$ cat src/rtl/id_stage.sv
// rtl/id_stage.sv - MIPS-style decode stage: control decode, 32x32 register file, ID/EX register, load-use stall.
// Optional same-cycle writeback-to-read bypass is enabled by defining WB_BYPASS_EN.
module id_stage (
    input  logic        clock,
    input  logic        reset,
    input  logic [31:0] IF_ID_NPC,
    input  logic [31:0] IF_ID_IR,
    input  logic        PC_choose,
    input  logic        MEM_WB_RegWrite,
    input  logic [4:0]  MEM_WB_rd,
    input  logic [31:0] MEM_WB_data,
    output logic [1:0]  ID_EX_WB,
    output logic [2:0]  ID_EX_M,
    output logic [3:0]  ID_EX_EX,
    output logic [31:0] ID_EX_NPC,
    output logic [31:0] ID_EX_A,
    output logic [31:0] ID_EX_B,
    output logic [31:0] ID_EX_imm,
    output logic [4:0]  ID_EX_rt,
    output logic [4:0]  ID_EX_rd,
    output logic        stall
);

    localparam logic [5:0] OP_RTYPE = 6'd0;
    localparam logic [5:0] OP_LW    = 6'd35;
    localparam logic [5:0] OP_SW    = 6'd43;
    localparam logic [5:0] OP_BEQ   = 6'd4;

    logic [5:0]  opcode;
    logic [4:0]  rs;
    logic [4:0]  rt;
    logic [4:0]  rd;
    logic [15:0] imm;

    assign opcode = IF_ID_IR[31:26];
    assign rs     = IF_ID_IR[25:21];
    assign rt     = IF_ID_IR[20:16];
    assign rd     = IF_ID_IR[15:11];
    assign imm    = IF_ID_IR[15:0];

    logic [31:0] regs_q [32];
    logic        wb_en;

    assign wb_en = MEM_WB_RegWrite && (MEM_WB_rd != 5'd0);

    always_ff @(posedge clock or posedge reset) begin
        if (reset) begin
            for (int i = 0; i < 32; i++) begin
                regs_q[i] <= 32'd0;
            end
        end else if (wb_en) begin
            regs_q[MEM_WB_rd] <= MEM_WB_data;
        end
    end

    logic [31:0] rs_val;
    logic [31:0] rt_val;

    // Register 0 is never written, so a plain array read already yields zero for it.
    always_comb begin
        rs_val = regs_q[rs];
        rt_val = regs_q[rt];
`ifdef WB_BYPASS_EN
        if (wb_en && (MEM_WB_rd == rs)) begin
            rs_val = MEM_WB_data;
        end
        if (wb_en && (MEM_WB_rd == rt)) begin
            rt_val = MEM_WB_data;
        end
`endif
    end

    logic [1:0] wb_dec;
    logic [2:0] m_dec;
    logic [3:0] ex_dec;

    always_comb begin
        wb_dec = 2'b00;
        m_dec  = 3'b000;
        ex_dec = 4'b0000;
        case (opcode)
            OP_RTYPE: begin
                wb_dec = 2'b10;
                ex_dec = 4'b1100;
            end
            OP_LW: begin
                wb_dec = 2'b11;
                m_dec  = 3'b010;
                ex_dec = 4'b0001;
            end
            OP_SW: begin
                m_dec  = 3'b001;
                ex_dec = 4'b0001;
            end
            OP_BEQ: begin
                m_dec  = 3'b100;
                ex_dec = 4'b0010;
            end
            default: ;
        endcase
    end

    logic [1:0]  wb_q,  wb_d;
    logic [2:0]  m_q,   m_d;
    logic [3:0]  ex_q,  ex_d;
    logic [31:0] npc_q, a_q, b_q, imm_q;
    logic [4:0]  rt_q,  rd_q;
    logic        bubble;

    // A load in EX whose destination feeds this instruction must wait one cycle.
    assign stall  = m_q[1] && (rt_q != 5'd0) && ((rt_q == rs) || (rt_q == rt));
    assign bubble = stall || PC_choose;

    assign wb_d = bubble ? 2'b00   : wb_dec;
    assign m_d  = bubble ? 3'b000  : m_dec;
    assign ex_d = bubble ? 4'b0000 : ex_dec;

    always_ff @(posedge clock or posedge reset) begin
        if (reset) begin
            wb_q  <= 2'b00;
            m_q   <= 3'b000;
            ex_q  <= 4'b0000;
            npc_q <= 32'd0;
            a_q   <= 32'd0;
            b_q   <= 32'd0;
            imm_q <= 32'd0;
            rt_q  <= 5'd0;
            rd_q  <= 5'd0;
        end else begin
            wb_q  <= wb_d;
            m_q   <= m_d;
            ex_q  <= ex_d;
            npc_q <= IF_ID_NPC;
            a_q   <= rs_val;
            b_q   <= rt_val;
            imm_q <= {{16{imm[15]}}, imm};
            rt_q  <= rt;
            rd_q  <= rd;
        end
    end

    assign ID_EX_WB  = wb_q;
    assign ID_EX_M   = m_q;
    assign ID_EX_EX  = ex_q;
    assign ID_EX_NPC = npc_q;
    assign ID_EX_A   = a_q;
    assign ID_EX_B   = b_q;
    assign ID_EX_imm = imm_q;
    assign ID_EX_rt  = rt_q;
    assign ID_EX_rd  = rd_q;

endmodule

$ cat config.mk
export PLATFORM = ihp-sg13g2
export DESIGN_NAME = id_stage
export DESIGN_NICKNAME = d
export VERILOG_FILES = /design/src/rtl/id_stage.sv
export SDC_FILE = /design/constraint.sdc
export NUM_CORES = 2
export LEC_CHECK = 0
export BUFFER_PORTS_ARGS = -buffer_cell sg13g2_buf_2
export CAP_MARGIN = 20
export CORE_UTILIZATION = 55
export DETAILED_ROUTE_END_ITERATION = 10
export GPL_ROUTABILITY_DRIVEN = 1
export GPL_TIMING_DRIVEN = 0
export PLACE_DENSITY = 0.78
export SLEW_MARGIN = 25
export SYNTH_ARGS = -nofsm -noshare
export SYNTH_HDL_FRONTEND = slang
export SYNTH_SLANG_ARGS = --single-unit
$ cat constraint.sdc
create_clock -name clock -period 23 [get_ports clock]
set_clock_uncertainty 0.15 [all_clocks]
set_input_delay 5.75 -clock clock [delete_from_list [all_inputs] [get_ports clock]]
set_output_delay 5.75 -clock clock [all_outputs]
set_load 0.02 [all_outputs]
# == Word-level counts from Yosys, hierarchy flattened ==
# Index checks and enable logic that the tools add are counted.
# Widths: inputs -> output; s select.
# word_totals
regBits,1155
inputBits,105
output_inout_bits,148
word_cells,78
# classes
order_cmp,4
n_eq_ne,5
n_mux,15
bitwise,3
n_reduce_logical,10
# op_table
op,count
$bwmux 1024,1
$bmux 32 s5,2
$demux 32 s5,1
$mux 32,5
$ge 6x6->1 const B,3
$not 5->6,3
$eq 6x6->1 const B,2
$pmux 4 s3,1
$eq 5x5->1,2
$reduce_bool 5->1,2
$pmux 3 s3,1
$eq 6x3->1 const B,1
$logic_not 6->1,1
$lt 6x1->1 const B,1
$logic_and 1x1->1,4
$mux 4,1
$pmux 2 s2,1
$mux 3,1
$logic_or 1x1->1,2
$mux 2,1
$reduce_or 2->1,1

# == Longest topological paths before layout ==
# logic_depth
ltp_word,6
depth_mapped,9
mapped_depth_nobuf,5

# == Worst setup path after synthesis ==
# No wires, ideal clock.
# synth_timing
path_kind,in2out
from,in IF_ID_IR[23]
to,out stall
arrival_time_ns,6.344
t_required_ns,17.100
slack_ns,10.756
cell_stages,7
path_buffers,4
cell_sequence,buf_8 > buf_16 > buf_16 > xnor2_1 > nand3_1 > a21oi_1 > buf_2
# synth_via
elab_chain_cells,3
# synth_rtl
element,line_no,rtl
start: declaration,7,"input logic [31:0] IF_ID_IR,"
$eq 5x5->1,111,assign stall = m_q[1] && (rt_q != 5'd0) && ((rt_q == rs) || (rt_q == rt));
$logic_or 1x1->1,111,
$logic_and 1x1->1,111,
end: declaration,21,output logic stall
# Every way passes these cells.

# == Final worst setup path ==
# layout_timing
from,in IF_ID_IR[18]
to,out stall
# Same word-level chain as after synthesis.

==> metrics <==
total of hold buffers inserted after clock tree synthesis=0; worst-skew pair later-pin latency=0.44 ns; highest clock rate=0.0770 GHz; final setup vio count=0; result of the run=finished, violations left; number of buffers created by CTS=189; Metal3 usage=0.355; fraction of Metal4 tracks used by global routing=0.0878; most used flip-flop cell after synthesis=sg13g2_dfrbpq_1; signal arrival time at the worst endpoint=7.09 ns; worst voltage drop across the vdd grid=1.24 mV; total power consumption of the routed design=6020 uW; sum of routed wire length over all layers=405 mm; core outline area=0.193 mm^2; setup repair after global routing missed its margin=false; maximum buffer depth of the clock tree=4; worst-margin pin slew=0.959 ns; leakage power=5.56 uW; most common cell after layout, fill and taps aside=sg13g2_mux2_1; max-cap violations=0; top library cells by usage in the layout, fill and taps aside=sg13g2_mux2_1, sg13g2_dfrbpq_1, sg13g2_buf_1, sg13g2_mux4_1, sg13g2_buf_2; final hold violations=0; via count of the first global-routing pass=44,000; Period Utilization, post-route=0.565; number of max-fanout violations in the final report=2; count of input and output buffers=210; maximum number of pins on one net before global-route repair=17; gp weighted congestion=0.618; worst reg2reg setup slack=21.49 ns; failing checks=max-fanout violations; sum of overflow across all layers after global routing=0; Metal2 Usage GRT=0.431; layer with the highest usage after global routing=Metal2; kind of critical path=in -> out; Max Fanout on Critical Path=8; final max-slew violation count=0; synthesis-to-layout area growth=14.3%; synthesized area per cell=26.2 um^2; Root Buffer Master=sg13g2_buf_16; violation count after the first detailed-route iteration=7,249; critical path endpoint category=output port; sequential cell area fraction in the yosys report=0.510; die height=476 um; vias post-DR=47,500; DRC violation count after routing=0; critical path startpoint category=primary input; H-tree depth=5; I/O Pins=253; global-route usage over all layers=0.223; number of instances in the placed design=4,877; Post-CTS Resized=0; Die X=476 um; routed wirelength normalized by instance count=79.6 um; TritonCTS clock tree=done; power per standard cell area=49.1 mW/mm^2; distinct cell type count of the synthesized netlist=38; drt via density=9.33; number of buffers added for setup after CTS=0; number of clock sinks seen by CTS=1,115; FF+latch count, synth=1,115; summed negative setup slack over all endpoints=0 ns; path class of the lowest-slack min-delay path=reg -> reg; initial antenna violation count=11; post-synthesis instance area=0.107 mm^2; fin cells=5,085; antenna-violating nets left=0; fin crit period=12.99 ns; # nets final=5,173; effective utilization at floorplan=0.554; site row count=116; Max transition margin=0.618; DP HPWL=312 mm; post-synthesis net count=4,197; Fin Hold WS=0.176 ns; wire length of the first global-routing pass=516 mm; Post-Syn Instances=4,092; TAP cells=0; fraction of final layout cells sized beyond drive strength 1=0.158; 1st-pass router iterations=5; required time at the endpoint of the critical path=17.10 ns; clock transition at the registers of the reported paths=0.03 ns; count of yosys warnings during synthesis=1; die outline area=0.227 mm^2
-- synth_stat cells (11+ instances only) --
cell,instances,area (um^2)
sg13g2_nand3_1,38,345
sg13g2_a21oi_1,15,136
sg13g2_buf_4,123,1790
sg13g2_nor2_1,129,936
sg13g2_inv_1,11,59.9
sg13g2_buf_1,161,1170
sg13g2_buf_2,31,281
sg13g2_buf_8,186,4390
sg13g2_dfrbpq_1,1115,54600
sg13g2_o21ai_1,157,1420
sg13g2_buf_16,20,907
sg13g2_nor4_1,21,229
sg13g2_nand4_1,29,316
sg13g2_a22oi_1,147,1590
sg13g2_nor3_1,13,118
sg13g2_nand2_1,46,334
sg13g2_a221oi_1,107,1550
sg13g2_nor2b_1,29,263
sg13g2_mux2_1,1182,21400
sg13g2_nand2b_1,117,1060
sg13g2_mux4_1,352,13400
-- where the power goes --
part	switching, uW	total (uW)	internal (uW)
logic	371	798	427
registers	197	3290	3090
clock network	649	1930	1280
-- state kept, by name, indices dropped and copies added (netlist names) --
signal     flops
ID_EX_A       32
ID_EX_NPC     32
ID_EX_imm     16
regs_q       992
ID_EX_EX       3
ID_EX_WB       1
ID_EX_M        2
ID_EX_B       32
ID_EX_rt       5
-- worst max-delay path, stage by stage --
cell            delay (ns)
sg13g2_buf_2          0.06
sg13g2_buf_8          0.09
sg13g2_buf_8          0.10
sg13g2_buf_1          0.45
sg13g2_xnor2_1        0.19
sg13g2_nand3_1        0.12
sg13g2_a21oi_1        0.09
sg13g2_buf_2          0.12
sg13g2_buf_2          0.11
-- path summary, 6_finish.rpt --
check | from | end | depth (start not counted)
min reg2reg | regs_q[240]$_DFFE_PP0P_ | regs_q[240]$_DFFE_PP0P_ | 1
min in group asynchronous | reset | regs_q[797]$_DFFE_PP0P_ | 5
max in group asynchronous | reset | ID_EX_EX[1]$_DFF_PP0_ | 8
min | regs_q[240]$_DFFE_PP0P_ | regs_q[240]$_DFFE_PP0P_ | 1
max | IF_ID_IR[18] | stall | 9
max reg2reg | regs_q[844]$_DFFE_PP0P_ | ID_EX_A[12]$_DFF_PP0_ | 5
-- through the flow --
stage	setup WS (ns)	cell area, um^2	util
6_report	10.01	122000	0.633
2_1_floorplan	7.54	107000	-
4_1_cts	10.08	122000	0.633
5_1_grt	9.99	122000	0.633
3_3_place_gp	3.06	109000	0.564
3_5_place_dp	10.06	113000	0.585
-- cells by family (layout without fill, tap and decap cells) --
group / Yosys count / count (layout) / synth area share
other cells: 0 / 6 / 0
buf+inv: 536 / 1523 / 0.0805
flops: 1115 / 1115 / 0.510
mux: 1534 / 1534 / 0.325
xor+xnor: 10 / 10 / 0.00135
compound gates: 426 / 426 / 0.0439
simple gates: 471 / 471 / 0.0392
-- area by class of cell --
cell class,instances,area [um^2]
diodes,6,32.7
plain buffers,521,8530
clock buffers,202,9160
fillers,8412,71000
inverters,15,94.3
multi-input cells,2441,43900
flip-flops and latches,1115,54600
repair buffers,785,6080
-- routing by layer --
| layer | vias to the layer above | wire length (um) |
|---|---|---|
| Metal1 | 18600 | - |
| Metal2 | 22900 | 144000 |
| Metal3 | 4887 | 174000 |
| Metal4 | 1001 | 67200 |
| Metal5 | - | 19300 |
(Power assumes the default switching activity.)
